===== config.mk =====
export PLATFORM = ihp-sg13g2
export DESIGN_NAME = booth_divider_seq_flat
export DESIGN_NICKNAME = d
export VERILOG_FILES = /design/src/rtl/arith_pkg.sv /design/src/rtl/booth_divider_seq_if.sv /design/src/rtl/nr_div_step.sv /design/src/rtl/booth_divider_seq.sv /design/src/flat_wrapper.sv
export SDC_FILE = /design/constraint.sdc
export NUM_CORES = 1
export LEC_CHECK = 0
export BUFFER_PORTS_ARGS = -buffer_cell sg13g2_buf_1
export CAP_MARGIN = 20
export CORE_UTILIZATION = 35
export CTS_BUF_LIST = sg13g2_buf_4
export DETAILED_ROUTE_END_ITERATION = 8
export GPL_TIMING_DRIVEN = 0
export SLEW_MARGIN = 10
export SYNTH_ARGS = -nofsm -noshare
export SYNTH_HDL_FRONTEND = slang
export SYNTH_SLANG_ARGS = --single-unit

===== constraint.sdc =====
create_clock -name clk -period 4.1 [get_ports clk]
set_input_delay 0.205 -clock clk [delete_from_list [all_inputs] [get_ports clk]]
set_output_delay 0.205 -clock clk [all_outputs]
set_load 0.01 [all_outputs]

===== src/rtl/arith_pkg.sv =====
// Shared arithmetic-datapath definitions: divider FSM state encoding and constants.
package arith_pkg;

    localparam int unsigned STATE_W = 3;

    localparam logic [STATE_W-1:0] ST_IDLE = 3'd0;
    localparam logic [STATE_W-1:0] ST_PREP = 3'd1;
    localparam logic [STATE_W-1:0] ST_ITER = 3'd2;
    localparam logic [STATE_W-1:0] ST_FIX  = 3'd3;
    localparam logic [STATE_W-1:0] ST_DONE = 3'd4;

    // Quotient reported on divide-by-zero (-1 at any width); cast down to N bits at use.
    localparam logic [63:0] DIV0_QUOT = '1;

endpackage


===== src/rtl/booth_divider_seq_if.sv =====
// Start/busy/done handshake and operand/result bus of the sequential divider.
interface booth_divider_seq_if #(
    parameter int unsigned N = 8
);
    logic         start;
    logic [N-1:0] dividend;
    logic [N-1:0] divisor;
    logic         busy;
    logic         done;
    logic [N-1:0] quotient;
    logic [N-1:0] remainder;
    logic         div_by_zero;
    logic         overflow;

    modport master (
        output start, dividend, divisor,
        input  busy, done, quotient, remainder, div_by_zero, overflow
    );

    modport slave (
        input  start, dividend, divisor,
        output busy, done, quotient, remainder, div_by_zero, overflow
    );
endinterface


===== src/rtl/nr_div_step.sv =====
// One non-restoring radix-2 iteration on unsigned magnitudes: shift {P,Q}, add/subtract D.
module nr_div_step #(
    parameter int unsigned N = 8
) (
    input  logic [N:0]   i_p,
    input  logic [N-1:0] i_q,
    input  logic [N-1:0] i_d,
    output logic [N:0]   o_p_c,
    output logic [N-1:0] o_q_c
);
    logic [N:0] w_p_sh;

    assign w_p_sh = {i_p[N-1:0], i_q[N-1]};
    // The sign of P before the shift selects subtract (P >= 0) or add-back (P < 0).
    assign o_p_c  = i_p[N] ? (w_p_sh + {1'b0, i_d}) : (w_p_sh - {1'b0, i_d});
    assign o_q_c  = {i_q[N-2:0], ~o_p_c[N]};

endmodule


===== src/rtl/booth_divider_seq.sv =====
// Sequential signed divider: magnitude non-restoring iteration, one quotient bit per clock,
// with sign fix-up and divide-by-zero / overflow overrides applied before the DONE cycle.
module booth_divider_seq
    import arith_pkg::*;
#(
    parameter int unsigned N = 8
) (
    input  logic                clk,
    input  logic                rst_n,
    booth_divider_seq_if.slave  bus
);
    localparam int unsigned CW = $clog2(N);

    logic [STATE_W-1:0] r_state;
    logic [STATE_W-1:0] w_next_state;
    logic               w_latch;
    logic               w_prep;
    logic               w_iter;
    logic               w_fix;

    logic [CW-1:0] r_cnt;
    logic [N-1:0]  r_a;
    logic [N-1:0]  r_b;
    logic [N:0]    r_p;
    logic [N-1:0]  r_q;
    logic [N-1:0]  r_d;
    logic          r_neg_q;
    logic          r_neg_r;
    logic          r_dbz;
    logic          r_ovf;

    logic          r_busy;
    logic          r_done;
    logic [N-1:0]  r_quot;
    logic [N-1:0]  r_rem;
    logic          r_dbz_out;
    logic          r_ovf_out;

    logic [N:0]    w_p_step;
    logic [N-1:0]  w_q_step;
    logic [N-1:0]  w_a_mag;
    logic [N-1:0]  w_b_mag;
    logic [N-1:0]  w_r_mag;
    logic [N-1:0]  w_q_res;
    logic [N-1:0]  w_r_res;

    nr_div_step #(.N(N)) u_step (
        .i_p   (r_p),
        .i_q   (r_q),
        .i_d   (r_d),
        .o_p_c (w_p_step),
        .o_q_c (w_q_step)
    );

    // State register
    always_ff @(posedge clk or negedge rst_n) begin
        if (!rst_n) r_state <= ST_IDLE;
        else        r_state <= w_next_state;
    end

    // Next-state logic
    always_comb begin
        w_next_state = r_state;
        case (r_state)
            ST_IDLE: if (bus.start) w_next_state = ST_PREP;
            ST_PREP: w_next_state = ST_ITER;
            ST_ITER: if (r_cnt == CW'(N - 1)) w_next_state = ST_FIX;
            ST_FIX:  w_next_state = ST_DONE;
            ST_DONE: w_next_state = ST_IDLE;
            default: w_next_state = ST_IDLE;
        endcase
    end

    // Per-state datapath enables
    always_comb begin
        w_latch = 1'b0;
        w_prep  = 1'b0;
        w_iter  = 1'b0;
        w_fix   = 1'b0;
        case (r_state)
            ST_IDLE: w_latch = bus.start;
            ST_PREP: w_prep  = 1'b1;
            ST_ITER: w_iter  = 1'b1;
            ST_FIX:  w_fix   = 1'b1;
            default: ;
        endcase
    end

    // Magnitudes; |-2^(N-1)| wraps to 2^(N-1), which is exact as an unsigned N-bit value.
    assign w_a_mag = r_a[N-1] ? -r_a : r_a;
    assign w_b_mag = r_b[N-1] ? -r_b : r_b;

    // Final remainder correction; the true remainder is below D, so N bits suffice.
    assign w_r_mag = r_p[N] ? (r_p[N-1:0] + r_d) : r_p[N-1:0];

    always_comb begin
        w_q_res = r_neg_q ? -r_q : r_q;
        w_r_res = r_neg_r ? -w_r_mag : w_r_mag;
        if (r_dbz) begin
            w_q_res = N'(DIV0_QUOT);
            w_r_res = r_a;
        end else if (r_ovf) begin
            w_q_res = {1'b1, {(N-1){1'b0}}};
            w_r_res = '0;
        end
    end

    // Operand capture, iteration registers and result registers
    always_ff @(posedge clk or negedge rst_n) begin
        if (!rst_n) begin
            r_cnt     <= '0;
            r_a       <= '0;
            r_b       <= '0;
            r_p       <= '0;
            r_q       <= '0;
            r_d       <= '0;
            r_neg_q   <= 1'b0;
            r_neg_r   <= 1'b0;
            r_dbz     <= 1'b0;
            r_ovf     <= 1'b0;
            r_busy    <= 1'b0;
            r_done    <= 1'b0;
            r_quot    <= '0;
            r_rem     <= '0;
            r_dbz_out <= 1'b0;
            r_ovf_out <= 1'b0;
        end else begin
            r_busy <= (w_next_state != ST_IDLE);
            r_done <= (w_next_state == ST_DONE);
            if (w_latch) begin
                r_a <= bus.dividend;
                r_b <= bus.divisor;
            end
            if (w_prep) begin
                r_p     <= '0;
                r_q     <= w_a_mag;
                r_d     <= w_b_mag;
                r_cnt   <= '0;
                r_neg_q <= r_a[N-1] ^ r_b[N-1];
                r_neg_r <= r_a[N-1];
                r_dbz   <= (r_b == '0);
                r_ovf   <= (r_a == {1'b1, {(N-1){1'b0}}}) && (r_b == '1);
            end
            if (w_iter) begin
                r_p   <= w_p_step;
                r_q   <= w_q_step;
                r_cnt <= r_cnt + CW'(1);
            end
            if (w_fix) begin
                r_quot    <= w_q_res;
                r_rem     <= w_r_res;
                r_dbz_out <= r_dbz;
                r_ovf_out <= r_ovf;
            end
        end
    end

    assign bus.busy        = r_busy;
    assign bus.done        = r_done;
    assign bus.quotient    = r_quot;
    assign bus.remainder   = r_rem;
    assign bus.div_by_zero = r_dbz_out;
    assign bus.overflow    = r_ovf_out;

endmodule


===== src/flat_wrapper.sv =====
// flat-port wrapper written by rule: the top's interface ports become plain ports
module booth_divider_seq_flat import arith_pkg::*;
#(
    parameter int unsigned N = 8
)
  (clk, rst_n, bus_start, bus_dividend, bus_divisor, bus_busy, bus_done, bus_quotient, bus_remainder, bus_div_by_zero, bus_overflow);
  booth_divider_seq_if #(.N(N)) bus_i ();
  input  logic clk;
  input  logic rst_n;
  input wire logic [$bits(bus_i.start)-1:0] bus_start;
  input wire logic [$bits(bus_i.dividend)-1:0] bus_dividend;
  input wire logic [$bits(bus_i.divisor)-1:0] bus_divisor;
  output wire logic [$bits(bus_i.busy)-1:0] bus_busy;
  output wire logic [$bits(bus_i.done)-1:0] bus_done;
  output wire logic [$bits(bus_i.quotient)-1:0] bus_quotient;
  output wire logic [$bits(bus_i.remainder)-1:0] bus_remainder;
  output wire logic [$bits(bus_i.div_by_zero)-1:0] bus_div_by_zero;
  output wire logic [$bits(bus_i.overflow)-1:0] bus_overflow;
  assign bus_i.start = bus_start;
  assign bus_i.dividend = bus_dividend;
  assign bus_i.divisor = bus_divisor;
  assign bus_busy = bus_i.busy;
  assign bus_done = bus_i.done;
  assign bus_quotient = bus_i.quotient;
  assign bus_remainder = bus_i.remainder;
  assign bus_div_by_zero = bus_i.div_by_zero;
  assign bus_overflow = bus_i.overflow;
  booth_divider_seq #(.N(N)) u_core (.clk(clk), .rst_n(rst_n), .bus(bus_i));
endmodule

==> metrics.txt, run 1 <==
# TYPE chip_impl_metric gauge
chip_impl_info{name="cpMaxStageDelayCell",value="buf_1"} 1
chip_impl_metric{name="post_synth_num_cell_types",unit=""} 32
chip_impl_metric{name="flow.area_growth_from_synthesis",unit="%"} 10.9
chip_impl_info{name="dominantRegCellSynth",value="dfrbpq_1"} 1
chip_impl_metric{name="syn-mean-instance-area",unit="sq um"} 15.1
chip_impl_metric{name="globalplace.congestion",unit=""} 0.488
chip_impl_metric{name="sw_frac_of_total",unit=""} 0.368
chip_impl_info{name="outcome",value="finished with violations"} 1
chip_impl_metric{name="timing.final.max_slew_violations",unit=""} 0
chip_impl_metric{name="grt_start_max_net_pins",unit=""} 17
chip_impl_metric{name="cell_internal_pwr",unit="uW"} 2280
chip_impl_metric{name="io_buffer_count",unit=""} 38
chip_impl_metric{name="post-cts-setup-buffer-count",unit=""} 0
chip_impl_metric{name="cp.depth",unit=""} 11
chip_impl_info{name="synthMostInstantiatedCell",value="dfrbpq_1"} 1
chip_impl_metric{name="finalCoreUtilization",unit=""} 0.403
chip_impl_info{name="timing.hold.worst.class",value="in2reg"} 1
chip_impl_metric{name="num_tap_cells",unit=""} 0
chip_impl_metric{name="fin_skew",unit="ns"} 0.00904
chip_impl_metric{name="dp.final_hpwl",unit="um"} 13600
chip_impl_metric{name="fin_crit_sh",unit=""} 0.484
chip_impl_metric{name="syn_inst",unit=""} 537
chip_impl_metric{name="ys_ff_latch",unit=""} 70
chip_impl_metric{name="final_cells",unit=""} 645
chip_impl_metric{name="clkTransAtPathRegs",unit="ns"} 0.05
chip_impl_metric{name="r2r_cells",unit=""} 11
chip_impl_info{name="critical_path.top_delay_family",value="buffers and inverters"} 1
chip_impl_metric{name="core.rowCount",unit=""} 39
chip_impl_metric{name="clock-sinks",unit=""} 70
chip_impl_metric{name="num-nets-final",unit=""} 656
chip_impl_metric{name="antenna_left",unit=""} 0
chip_impl_metric{name="final-setup-viol-count",unit=""} 0
chip_impl_info{name="rsz0062_at_grt",value="no"} 1
chip_impl_metric{name="power.share.combinational",unit=""} 0.490
chip_impl_info{name="clock_tree_from_tritoncts",value="done"} 1
chip_impl_metric{name="synth.yosys.seq_area_share",unit=""} 0.422
chip_impl_metric{name="power_switching",unit="uW"} 1330
chip_impl_metric{name="power.leakage",unit="uW"} 0.874
chip_impl_metric{name="grt_pass1_vias",unit=""} 4159
chip_impl_metric{name="die_width",unit="um"} 187
chip_impl_metric{name="tightestPinTransition",unit="ns"} 0.293
chip_impl_metric{name="totalWireLength",unit="um"} 17100
chip_impl_metric{name="routed_via_density",unit=""} 6.41
chip_impl_info{name="synthTopCellsByArea",value="dfrbpq_1 42%, o21ai_1 6.6%, mux2_1 5.1%, nand2_1 5.0%, xnor2_1 5.0%"} 1
chip_impl_metric{name="initial_drt_markers",unit=""} 262
chip_impl_metric{name="syn-num-nets",unit=""} 556
chip_impl_metric{name="global_route.usage.total",unit=""} 0.0660
chip_impl_metric{name="critPathBufInv",unit=""} 5
chip_impl_metric{name="route.vias.total",unit=""} 4137
chip_impl_metric{name="cts-htree-levels",unit=""} 4
chip_impl_metric{name="clk-insertion-delay-late",unit="ns"} 0.29
chip_impl_info{name="cts_root_buf",value="buf_4"} 1
chip_impl_metric{name="n_fill_cell",unit=""} 1409
chip_impl_metric{name="drt-pass1-iter-count",unit=""} 4
chip_impl_metric{name="worst-endpoint-required",unit="ns"} 4.26
chip_impl_metric{name="worstPathMaxFanout",unit=""} 8
chip_impl_metric{name="die_area",unit="sq mm"} 0.0351
chip_impl_metric{name="whs_path_depth",unit=""} 2
chip_impl_metric{name="post_cts_resized",unit=""} 0
chip_impl_metric{name="critical_path_max_stage_delay",unit="ns"} 0.23
chip_impl_metric{name="remaining_drc_errors",unit=""} 0
chip_impl_metric{name="relSlewSlack",unit=""} 0.883
chip_impl_info{name="critical_path.startpoint_type",value="register"} 1
chip_impl_info{name="critical_path_cell_by_cell",value="buf_4 > buf_2 > buf_1 > buf_1 > buf_1 > nor2_1 > nor4_2 > and3_1 > nand3_1 > a221oi_1 > nand3b_1"} 1
chip_impl_metric{name="synth_area",unit="sq mm"} 0.00813
chip_impl_metric{name="synth_top_area_frac",unit=""} 0.422
chip_impl_metric{name="postCtsHoldBufs",unit=""} 0
chip_impl_metric{name="wire_length_of_the_first_global_routing_pass",unit="um"} 27000
chip_impl_info{name="crit_path_category",value="reg2reg"} 1
chip_impl_metric{name="achievable_freq",unit="GHz"} 0.504
chip_impl_metric{name="synthesis_warnings",unit=""} 1
chip_impl_metric{name="drive_above_1_share",unit=""} 0.0527
chip_impl_info{name="netlist.top_cell.by_area",value="dfrbpq_1"} 1
chip_impl_metric{name="power.share.sequential",unit=""} 0.419
chip_impl_metric{name="arrival",unit="ns"} 2.15
chip_impl_metric{name="core_region_area",unit="sq mm"} 0.0224
chip_impl_metric{name="finalSetupTns",unit="ns"} 0
chip_impl_metric{name="cts_buffers",unit=""} 17
chip_impl_metric{name="drv_fanout",unit=""} 1
chip_impl_info{name="violations_in_the_final_reports",value="max-fanout violations"} 1
chip_impl_metric{name="num_antenna_cells",unit=""} 0
chip_impl_metric{name="cts-root-to-sink-buffers",unit=""} 2
chip_impl_metric{name="i_o_pin_count",unit=""} 39
chip_impl_metric{name="routed_wire_length_per_instance",unit="um"} 26.5
chip_impl_info{name="top_cells_by_count_synth",value="70 x dfrbpq_1, 59 x o21ai_1, 56 x nand2_1"} 1
chip_impl_info{name="type_of_destination_of_the_critical_path",value="register"} 1
chip_impl_metric{name="global_route.overflow_total",unit=""} 0
chip_impl_metric{name="dpl.cell_count",unit=""} 618
chip_impl_metric{name="final-hold-violation-count",unit=""} 0
chip_impl_metric{name="min_period",unit="ns"} 1.99
chip_impl_metric{name="number_of_antenna_violations_at_the_first_check_in_global_routing",unit=""} 0
chip_impl_metric{name="maxCapViolCount",unit=""} 0
chip_impl_metric{name="die_height",unit="um"} 187
chip_impl_metric{name="start_util",unit=""} 0.364
chip_impl_metric{name="ir_drop",unit="uV"} 5290
chip_impl_metric{name="pwr-share-clk",unit=""} 0.091
chip_impl_info{name="critPathMostFrequentCell",value="buf_1"} 1
chip_impl_metric{name="power-per-cell-area",unit="mW/mm^2"} 401
through the flow:
step           hold WS [ns]  power (uW)  setup slack (ns)  area, sq um
3_5_place_dp          0.276        3280              2.17         8720
3_3_place_gp          0.273        3170              1.95         8400
6_report              0.107        3620              2.11         9020
5_1_grt              0.0759        3860              1.92         9020
2_1_floorplan         0.272        2780              2.47         8130
4_1_cts              0.0864        3620              2.15         9020
state kept, by name, indices dropped and copies added, names as in the netlist, 2 cells and up:
| signal | flops |
|---|---|
| u_core.bus.remainder | 8 |
| u_core.r_q | 8 |
| u_core.r_a | 8 |
| u_core.r_d | 8 |
| u_core.bus.quotient | 8 |
| u_core.r_state | 2 |
| u_core.r_p | 9 |
| u_core.r_b | 8 |
| u_core.r_cnt | 3 |
cell usage in the layout, fill, tap and decap left out, types with 2 or more instances in the layout:
cell type	netlist	routed
a22oi_1	24	24
xor2_1	21	21
mux2_1	23	23
or3_1	4	4
and4_1	2	2
nor2_1	28	28
buf_2	9	9
buf_1	31	112
buf_4	3	20
nor3_1	9	9
nor2b_1	18	18
and3_1	2	2
a221oi_1	5	5
xnor2_1	28	28
dfrbpq_1	70	70
a21o_1	9	9
or4_1	4	4
or2_1	7	7
nand3b_1	7	7
nand3_1	23	23
nand2_1	56	56
a21oi_1	29	29
nand4_1	9	9
nand2b_1	14	14
nor4_1	6	6
and2_1	11	11
inv_1	21	31
buf_8	2	2
o21ai_1	59	59
final timing paths:
kind	startpoint	slack, ns	endpoint
min reg2reg	u_core.bus.quotient[5]$_DFFE_PN0P_	0.29	u_core.bus.quotient[5]$_DFFE_PN0P_
max in group asynchronous	rst_n	3.24	u_core.bus.quotient[7]$_DFFE_PN0P_
min	bus_divisor[6]	0.11	u_core.r_b[6]$_DFFE_PN0P_
min in group asynchronous	rst_n	0.28	u_core.r_p[1]$_DFFE_PN0P_
max	u_core.r_p[8]$_DFFE_PN0P_	2.11	u_core.bus.remainder[7]$_DFFE_PN0P_
max reg2reg	u_core.r_p[8]$_DFFE_PN0P_	2.11	u_core.bus.remainder[7]$_DFFE_PN0P_
cell families (layout without fill, tap and decap cells):
kind of cell           after synthesis  count (layout)  synth area share
AO/OA/AOI/OAI                      127             127             0.155
XOR/XNOR                            49              49            0.0875
buffers and inverters               67             175            0.0638
flip-flops                          70              70             0.422
multiplexers                        23              23            0.0513
AND/OR/NAND/NOR                    201             201             0.220
power groups by stage:
stage	Sequential [uW]	Clock (uW)	Combinational, uW
6_report	1520	329	1770
5_1_grt	1540	364	1960
4_1_cts	1520	336	1770
3_5_place_dp	1530	0	1750
3_3_place_gp	1520	0	1640
2_1_floorplan	1490	0	1290
area by class of cell:
cell class,count,area (sq um),share of cell area
Sequential cell,70,3430,0.380
Timing Repair Buffer,81,588,0.0652
Clock buffer,17,247,0.0274
Clock inverter,10,54.4,0.00604
Inverter,22,122,0.0135
Multi-Input combinational cell,400,4180,0.464
Buffer,45,397,0.0441
routing by layer:
layer   GRT usage  up-vias  routed length [um]
Metal5          0        -                  10
Metal4   0.000879        3                 693
Metal3      0.105      115                7690
Metal2      0.164     1907                8660
Metal1          -     2112                   -
(Power assumes the default switching activity.)
==> run 2: changes to the inputs <==
- clock period: 4.1 -> 1.7 ns (I/O delays scaled with it)
==> metrics.txt, run 2 (synthesis gave the netlist of run 1 again) <==
# TYPE chip_impl_metric gauge
chip_impl_metric{name="design_area",unit="sq mm"} 0.00989
chip_impl_metric{name="die_area",unit="sq mm"} 0.0351
chip_impl_metric{name="fin_skew",unit="ns"} 0.0119
chip_impl_metric{name="dp.final_hpwl",unit="um"} 13600
chip_impl_metric{name="placement.setup.worst_slack",unit="ns"} -0.225
chip_impl_metric{name="power_switching",unit="uW"} 3450
chip_impl_metric{name="fin_crit_sh",unit=""} 1.07
chip_impl_info{name="rsz0062_at_grt",value="yes"} 1
chip_impl_metric{name="core_region_area",unit="sq mm"} 0.0224
chip_impl_metric{name="clk-insertion-delay-late",unit="ns"} 0.29
chip_impl_metric{name="finalSetupTns",unit="ns"} -0.527
chip_impl_metric{name="placed_area",unit="sq mm"} 0.00872
chip_impl_metric{name="power.share.combinational",unit=""} 0.525
chip_impl_metric{name="global_route.usage.total",unit=""} 0.0708
chip_impl_metric{name="max_reg_flops",unit=""} 9
chip_impl_metric{name="timing.final.max_slew_violations",unit=""} 0
chip_impl_metric{name="cts-htree-levels",unit=""} 4
chip_impl_metric{name="fin_worst_hold_slack",unit="ns"} 0.0441
chip_impl_metric{name="clkTransAtPathRegs",unit="ns"} 0.04
chip_impl_metric{name="power-per-cell-area",unit="mW/mm^2"} 953
chip_impl_metric{name="pwr-share-clk",unit=""} 0.084
chip_impl_metric{name="final_cells",unit=""} 704
chip_impl_metric{name="final-hold-violation-count",unit=""} 0
chip_impl_metric{name="ir_drop",unit="uV"} 16700
chip_impl_metric{name="die_height",unit="um"} 187
chip_impl_metric{name="cell_internal_pwr",unit="uW"} 5970
chip_impl_metric{name="global_route.overflow_total",unit=""} 0
chip_impl_metric{name="grt_start_max_net_pins",unit=""} 17
chip_impl_metric{name="totalWireLength",unit="um"} 18500
chip_impl_metric{name="routed_wire_length_per_instance",unit="um"} 26.3
chip_impl_metric{name="drv_fanout",unit=""} 1
chip_impl_info{name="layout.cells.most_common_list",value="132 x buf_1, 65 x dfrbpq_1, 59 x o21ai_1"} 1
chip_impl_info{name="cts_root_buf",value="buf_4"} 1
chip_impl_info{name="violations_in_the_final_reports",value="max-fanout violations, negative setup slack"} 1
chip_impl_metric{name="clock-sinks",unit=""} 70
chip_impl_metric{name="flow.area_growth_from_synthesis",unit="%"} 21.7
chip_impl_info{name="crit_path_category",value="reg2reg"} 1
chip_impl_info{name="leading_cell_type_in_the_layout_fill_and_taps_excluded",value="buf_1"} 1
chip_impl_metric{name="cts_buffers",unit=""} 17
chip_impl_metric{name="start_util",unit=""} 0.364
chip_impl_metric{name="num_antenna_cells",unit=""} 0
chip_impl_metric{name="core.rowCount",unit=""} 39
chip_impl_metric{name="final-setup-viol-count",unit=""} 8
chip_impl_info{name="clock_tree_from_tritoncts",value="done"} 1
chip_impl_metric{name="number_of_antenna_violations_at_the_first_check_in_global_routing",unit=""} 0
chip_impl_metric{name="i_o_pin_count",unit=""} 39
chip_impl_metric{name="drive_above_1_share",unit=""} 0.112
chip_impl_metric{name="power.leakage",unit="uW"} 0.837
chip_impl_metric{name="num_tap_cells",unit=""} 0
chip_impl_info{name="regMostFlops",value="u_core.r_p"} 1
chip_impl_metric{name="globalplace.congestion",unit=""} 0.488
chip_impl_metric{name="sw_frac_of_total",unit=""} 0.366
chip_impl_metric{name="worstPathMaxFanout",unit=""} 4
chip_impl_metric{name="remaining_drc_errors",unit=""} 0
chip_impl_metric{name="maxCapViolCount",unit=""} 0
chip_impl_info{name="type_of_destination_of_the_critical_path",value="register"} 1
chip_impl_metric{name="power.share.sequential",unit=""} 0.391
chip_impl_metric{name="initial_drt_markers",unit=""} 266
chip_impl_metric{name="io_buffer_count",unit=""} 38
chip_impl_info{name="timing.hold.worst.class",value="in2reg"} 1
chip_impl_metric{name="min_period",unit="ns"} 1.82
chip_impl_metric{name="drt-pass1-iter-count",unit=""} 6
chip_impl_metric{name="worst-endpoint-required",unit="ns"} 1.86
chip_impl_metric{name="relSlewSlack",unit=""} 0.889
chip_impl_metric{name="route.vias.total",unit=""} 4423
chip_impl_metric{name="antenna_left",unit=""} 0
chip_impl_metric{name="die_width",unit="um"} 187
chip_impl_metric{name="grt_pass1_vias",unit=""} 4404
chip_impl_metric{name="achievable_freq",unit="GHz"} 0.551
chip_impl_metric{name="dpl.cell_count",unit=""} 618
chip_impl_metric{name="routed_via_density",unit=""} 6.28
chip_impl_info{name="outcome",value="finished with violations"} 1
chip_impl_metric{name="num-nets-final",unit=""} 715
chip_impl_metric{name="tightestPinTransition",unit="ns"} 0.279
chip_impl_info{name="critical_path.startpoint_type",value="register"} 1
chip_impl_metric{name="cts-root-to-sink-buffers",unit=""} 2
chip_impl_metric{name="arrival",unit="ns"} 1.98
chip_impl_metric{name="wire_length_of_the_first_global_routing_pass",unit="um"} 29100
chip_impl_metric{name="timing.final.ws_setup",unit="ns"} -0.116
[run 2: cell count changes in the layout (fill, tap and decap cells not counted), moves of 3 or more]
cell,before,now
dlygate4sd3_1,0,16
a21oi_1,29,25
buf_8,2,9
dfrbpq_2,0,5
buf_2,9,20
a21oi_2,1,5
buf_4,20,24
buf_1,112,132
dfrbpq_1,70,65
nor4_1,6,3
nor4_2,1,4
[run 2: power groups by stage]
stage / Combinational, uW / Clock (uW) / Sequential, uW
2_1_floorplan: 3110 / 0 / 3600
3_3_place_gp: 3960 / 0 / 3680
3_5_place_dp: 4230 / 0 / 3680
4_1_cts: 4630 / 811 / 3680
5_1_grt: 5430 / 879 / 3760
6_report: 4940 / 790 / 3690
[run 2: path summary, 6_finish.rpt]
check / from / endpoint / slack, ns / cells past startpoint
max in group asynchronous: rst_n / u_core.bus.quotient[7]$_DFFE_PN0P_ / 0.95 / 4
worst max-delay path: u_core.r_d[1]$_DFFE_PN0P_ / u_core.bus.remainder[4]$_DFFE_PN0P_ / -0.12 / 12
worst max register to register: u_core.r_d[1]$_DFFE_PN0P_ / u_core.bus.remainder[4]$_DFFE_PN0P_ / -0.12 / 12
worst min-delay path: bus_start / u_core.bus.busy$_DFF_PN0_ / 0.04 / 3
worst min register to register: u_core.bus.remainder[3]$_DFFE_PN0P_ / u_core.bus.remainder[3]$_DFFE_PN0P_ / 0.29 / 2
min in group asynchronous: rst_n / u_core.r_p[1]$_DFFE_PN0P_ / 0.17 / 2
[run 2: layout make-up]
class                   count  area, sq um
repair buffers            146         1400
clock buffers              17          247
multi-input cells         400         4270
flip-flops and latches     70         3440
fillers                  1352        12500
clock inverters            10         54.4
plain buffers              39          361
inverters                  22          122
[run 2: critical path, cell delays in order (launching register included)]
cell and delay (ns):
dfrbpq_2 0.21, buf_8 0.08, a22oi_1 0.13, or2_2 0.15, buf_1 0.09, mux2_1 0.17
xnor2_1 0.13, o21ai_1 0.16, buf_1 0.12, a21oi_1 0.07, mux2_1 0.14, mux2_1 0.12
mux2_1 0.12
[run 2: metal layers]
metal	wire length [um]	share of wire	GRT usage	up-vias
Metal1	-	-	-	2236
Metal2	9490	0.51	0.182	1996
Metal3	7950	0.43	0.108	191
Metal4	1060	0.057	0.00113	0
Metal5	0	0	0	-
[run 2: repair_timing]
action | 4_1_cts | 5_1_grt
setup buffers | 39 | 17
gates resized for setup | 38 | 32
setup endpoints to repair | 9 | 18
pin swaps | 33 | 27
hold endpoints to repair | 16 | 0
hold buffers | 16 | 0
[run 2: per-stage QoR]
step / utilization / power, uW
CTS: 0.432 / 9120
floorplan: - / 6710
finish: 0.442 / 9420
global route: 0.442 / 10100
global placement: 0.376 / 7630
detailed placement: 0.390 / 7910
==> run 3: changes to the inputs <==
==> constraint.sdc (replaced) <==
create_clock -name clk -period 1.7 [get_ports clk]
set_input_delay 0.17 -clock clk [delete_from_list [all_inputs] [get_ports clk]]
set_output_delay 0.17 -clock clk [all_outputs]
set_load 0.01 [all_outputs]
==> metrics.txt, run 3 (synthesis gave the netlist of run 1 again) <==
# TYPE chip_impl_metric gauge
chip_impl_info{name="outcome",value="finished with violations"} 1
chip_impl_info{name="violations_in_the_final_reports",value="max-fanout violations, negative setup slack"} 1
chip_impl_metric{name="flow.area_growth_from_synthesis",unit="%"} 18.5
chip_impl_metric{name="tightestPinTransition",unit="ns"} 0.276
chip_impl_metric{name="timing.final.max_slew_violations",unit=""} 0
chip_impl_metric{name="initial_drt_markers",unit=""} 277
chip_impl_metric{name="num_antenna_cells",unit=""} 0
chip_impl_metric{name="num-nets-final",unit=""} 699
chip_impl_info{name="rsz0062_at_grt",value="yes"} 1
chip_impl_metric{name="power-per-cell-area",unit="mW/mm^2"} 976
chip_impl_metric{name="clock-sinks",unit=""} 70
chip_impl_info{name="crit_end",value="u_core.bus.remainder[4]$_DFFE_PN0P_"} 1
chip_impl_metric{name="fin_skew",unit="ns"} 0.0117
chip_impl_metric{name="number_of_antenna_violations_at_the_first_check_in_global_routing",unit=""} 0
chip_impl_metric{name="start_util",unit=""} 0.364
chip_impl_info{name="clock_tree_from_tritoncts",value="done"} 1
chip_impl_metric{name="arrival",unit="ns"} 1.98
chip_impl_metric{name="grt_start_max_net_pins",unit=""} 17
chip_impl_metric{name="drt-pass1-iter-count",unit=""} 5
chip_impl_metric{name="min_period",unit="ns"} 1.81
chip_impl_info{name="leading_cell_type_in_the_layout_fill_and_taps_excluded",value="buf_1"} 1
chip_impl_metric{name="cp.depth",unit=""} 12
chip_impl_metric{name="fin_crit_sh",unit=""} 1.07
chip_impl_metric{name="maxCapViolCount",unit=""} 0
chip_impl_metric{name="final-hold-violation-count",unit=""} 0
chip_impl_metric{name="core.rowCount",unit=""} 39
chip_impl_metric{name="gr-usage-metal2",unit=""} 0.179
chip_impl_metric{name="total_power",unit="uW"} 9400
chip_impl_metric{name="r2r_cells",unit=""} 12
chip_impl_metric{name="cts_buffers",unit=""} 17
chip_impl_info{name="cpMaxStageDelayCell",value="dfrbpq_2"} 1
chip_impl_metric{name="dp.final_hpwl",unit="um"} 13600
chip_impl_metric{name="grt_pass1_vias",unit=""} 4339
chip_impl_info{name="worst_r2r_endpoint",value="u_core.bus.remainder[4]$_DFFE_PN0P_"} 1
chip_impl_metric{name="global_route.usage.total",unit=""} 0.0700
chip_impl_metric{name="ir_drop",unit="uV"} 16800
chip_impl_metric{name="wl_metal2",unit="um"} 9540
chip_impl_metric{name="postCtsHoldBufs",unit=""} 0
chip_impl_metric{name="globalplace.congestion",unit=""} 0.488
chip_impl_info{name="critical_path.startpoint_type",value="register"} 1
chip_impl_metric{name="clkTransAtPathRegs",unit="ns"} 0.04
chip_impl_info{name="critPathMostFrequentCell",value="mux2_1"} 1
chip_impl_metric{name="groute.layer.metal3.usage",unit=""} 0.108
chip_impl_metric{name="critPathBufInv",unit=""} 3
chip_impl_metric{name="i_o_pin_count",unit=""} 39
chip_impl_metric{name="critical_path_max_stage_delay",unit="ns"} 0.21
chip_impl_metric{name="totalWireLength",unit="um"} 18300
chip_impl_metric{name="globalRoutemetal4Util",unit=""} 0.00113
chip_impl_info{name="timing.hold.worst.class",value="in2reg"} 1
chip_impl_info{name="regMostFlops",value="u_core.r_p"} 1
chip_impl_metric{name="dr_wl_metal4",unit="um"} 909
chip_impl_metric{name="final-setup-viol-count",unit=""} 9
chip_impl_metric{name="power.leakage",unit="uW"} 0.846
chip_impl_metric{name="drive_above_1_share",unit=""} 0.115
chip_impl_metric{name="achievable_freq",unit="GHz"} 0.551
chip_impl_metric{name="drv_fanout",unit=""} 1
chip_impl_metric{name="relSlewSlack",unit=""} 0.890
chip_impl_metric{name="worst-endpoint-required",unit="ns"} 1.86
chip_impl_metric{name="global_route.overflow_total",unit=""} 0
chip_impl_metric{name="remaining_drc_errors",unit=""} 0
chip_impl_metric{name="wire_length_of_the_first_global_routing_pass",unit="um"} 28700
chip_impl_metric{name="route.vias.total",unit=""} 4353
chip_impl_metric{name="timing.final.ws_setup",unit="ns"} -0.114
chip_impl_metric{name="routed_via_density",unit=""} 6.33
chip_impl_info{name="critical_path_cell_by_cell",value="buf_8 > a22oi_1 > or2_2 > buf_1 > mux2_1 > xnor2_1 > o21ai_1 > buf_1 > a21oi_1 > mux2_1 > mux2_1 > mux2_1"} 1
chip_impl_info{name="grt.busiest_layer",value="Metal2"} 1
chip_impl_info{name="cts_root_buf",value="buf_4"} 1
chip_impl_info{name="crit_path_category",value="reg2reg"} 1
chip_impl_metric{name="max_reg_flops",unit=""} 9
chip_impl_info{name="layout.cells.most_common_list",value="132 x buf_1, 65 x dfrbpq_1, 59 x o21ai_1"} 1
chip_impl_metric{name="routed_wire_length_per_instance",unit="um"} 26.7
chip_impl_metric{name="die_area",unit="sq mm"} 0.0351
chip_impl_metric{name="antenna_left",unit=""} 0
chip_impl_metric{name="io_buffer_count",unit=""} 38
chip_impl_info{name="cp-startpoint",value="u_core.r_d[1]$_DFFE_PN0P_"} 1
chip_impl_metric{name="die_width",unit="um"} 187
chip_impl_metric{name="core_region_area",unit="sq mm"} 0.0224
chip_impl_info{name="critical_path.reg2reg.startpoint",value="u_core.r_d[1]$_DFFE_PN0P_"} 1
chip_impl_metric{name="ff2ff_setup_slack",unit="ns"} -0.11
chip_impl_metric{name="finalSetupTns",unit="ns"} -0.522
chip_impl_metric{name="cts-root-to-sink-buffers",unit=""} 2
chip_impl_metric{name="metal3_wirelength",unit="um"} 7890
chip_impl_info{name="type_of_destination_of_the_critical_path",value="register"} 1
chip_impl_metric{name="cts-htree-levels",unit=""} 4
chip_impl_metric{name="die_height",unit="um"} 187
chip_impl_info{name="critical_path.top_delay_family",value="multiplexers"} 1
chip_impl_metric{name="num_tap_cells",unit=""} 0
chip_impl_metric{name="worstPathMaxFanout",unit=""} 4
chip_impl_metric{name="clk-insertion-delay-late",unit="ns"} 0.29
run 3: cell type report:
type | instances | area [sq um]
plain buffers | 39 | 361
clock buffers | 17 | 247
clock inverters | 10 | 54.4
fillers | 1376 | 12700
inverters | 22 | 122
multi-input cells | 400 | 4270
flip-flops and latches | 70 | 3440
repair buffers | 130 | 1140
run 3: where the power goes:
group / total (uW) / switching [uW] / internal (uW)
combinational: 4920 / 2630 / 2290
clock: 790 / 408 / 382
sequential: 3690 / 412 / 3280
total: 9400 / 3450 / 5950
run 3: per-stage QoR:
step / util / instances / hold WS [ns] / area [sq um] / setup slack, ns
floorplan: - / 537 / 0.267 / 8130 / 0.0683
global placement: 0.376 / 575 / 0.273 / 8400 / -0.411
detailed placement: 0.390 / 618 / 0.276 / 8720 / -0.225
CTS: 0.420 / 678 / 0.0514 / 9400 / -0.00142
global route: 0.431 / 688 / 0.0414 / 9630 / -0.206
finish: 0.431 / 688 / 0.0743 / 9630 / -0.114
run 3: how the worst min path moves through the flow:
stage,from,to,slack [ns],depth (start not counted)
finish,bus_divisor[6],u_core.r_b[6]$_DFFE_PN0P_,0.07,2
global route,bus_dividend[2],u_core.r_a[2]$_DFFE_PN0P_,0.04,2
CTS,bus_dividend[2],u_core.r_a[2]$_DFFE_PN0P_,0.05,2
detailed placement,u_core.bus.quotient[5]$_DFFE_PN0P_,u_core.bus.quotient[5]$_DFFE_PN0P_,0.28,2
global placement,u_core.bus.quotient[2]$_DFFE_PN0P_,u_core.bus.quotient[2]$_DFFE_PN0P_,0.27,2
floorplan,rst_n,u_core.bus.busy$_DFF_PN0_,0.27,0
run 3: metal layers:
layer,vias up,part of all wire
Metal1,2203,-
Metal2,1979,0.52
Metal3,169,0.43
Metal4,2,0.050
Metal5,-,0.00044
run 3: repair_timing:
action	in CTS	in global routing
resized for setup	38	32
pin swaps	33	27
hold endpoints to repair	0	0
setup endpoints to repair	9	18
setup buffers	39	17
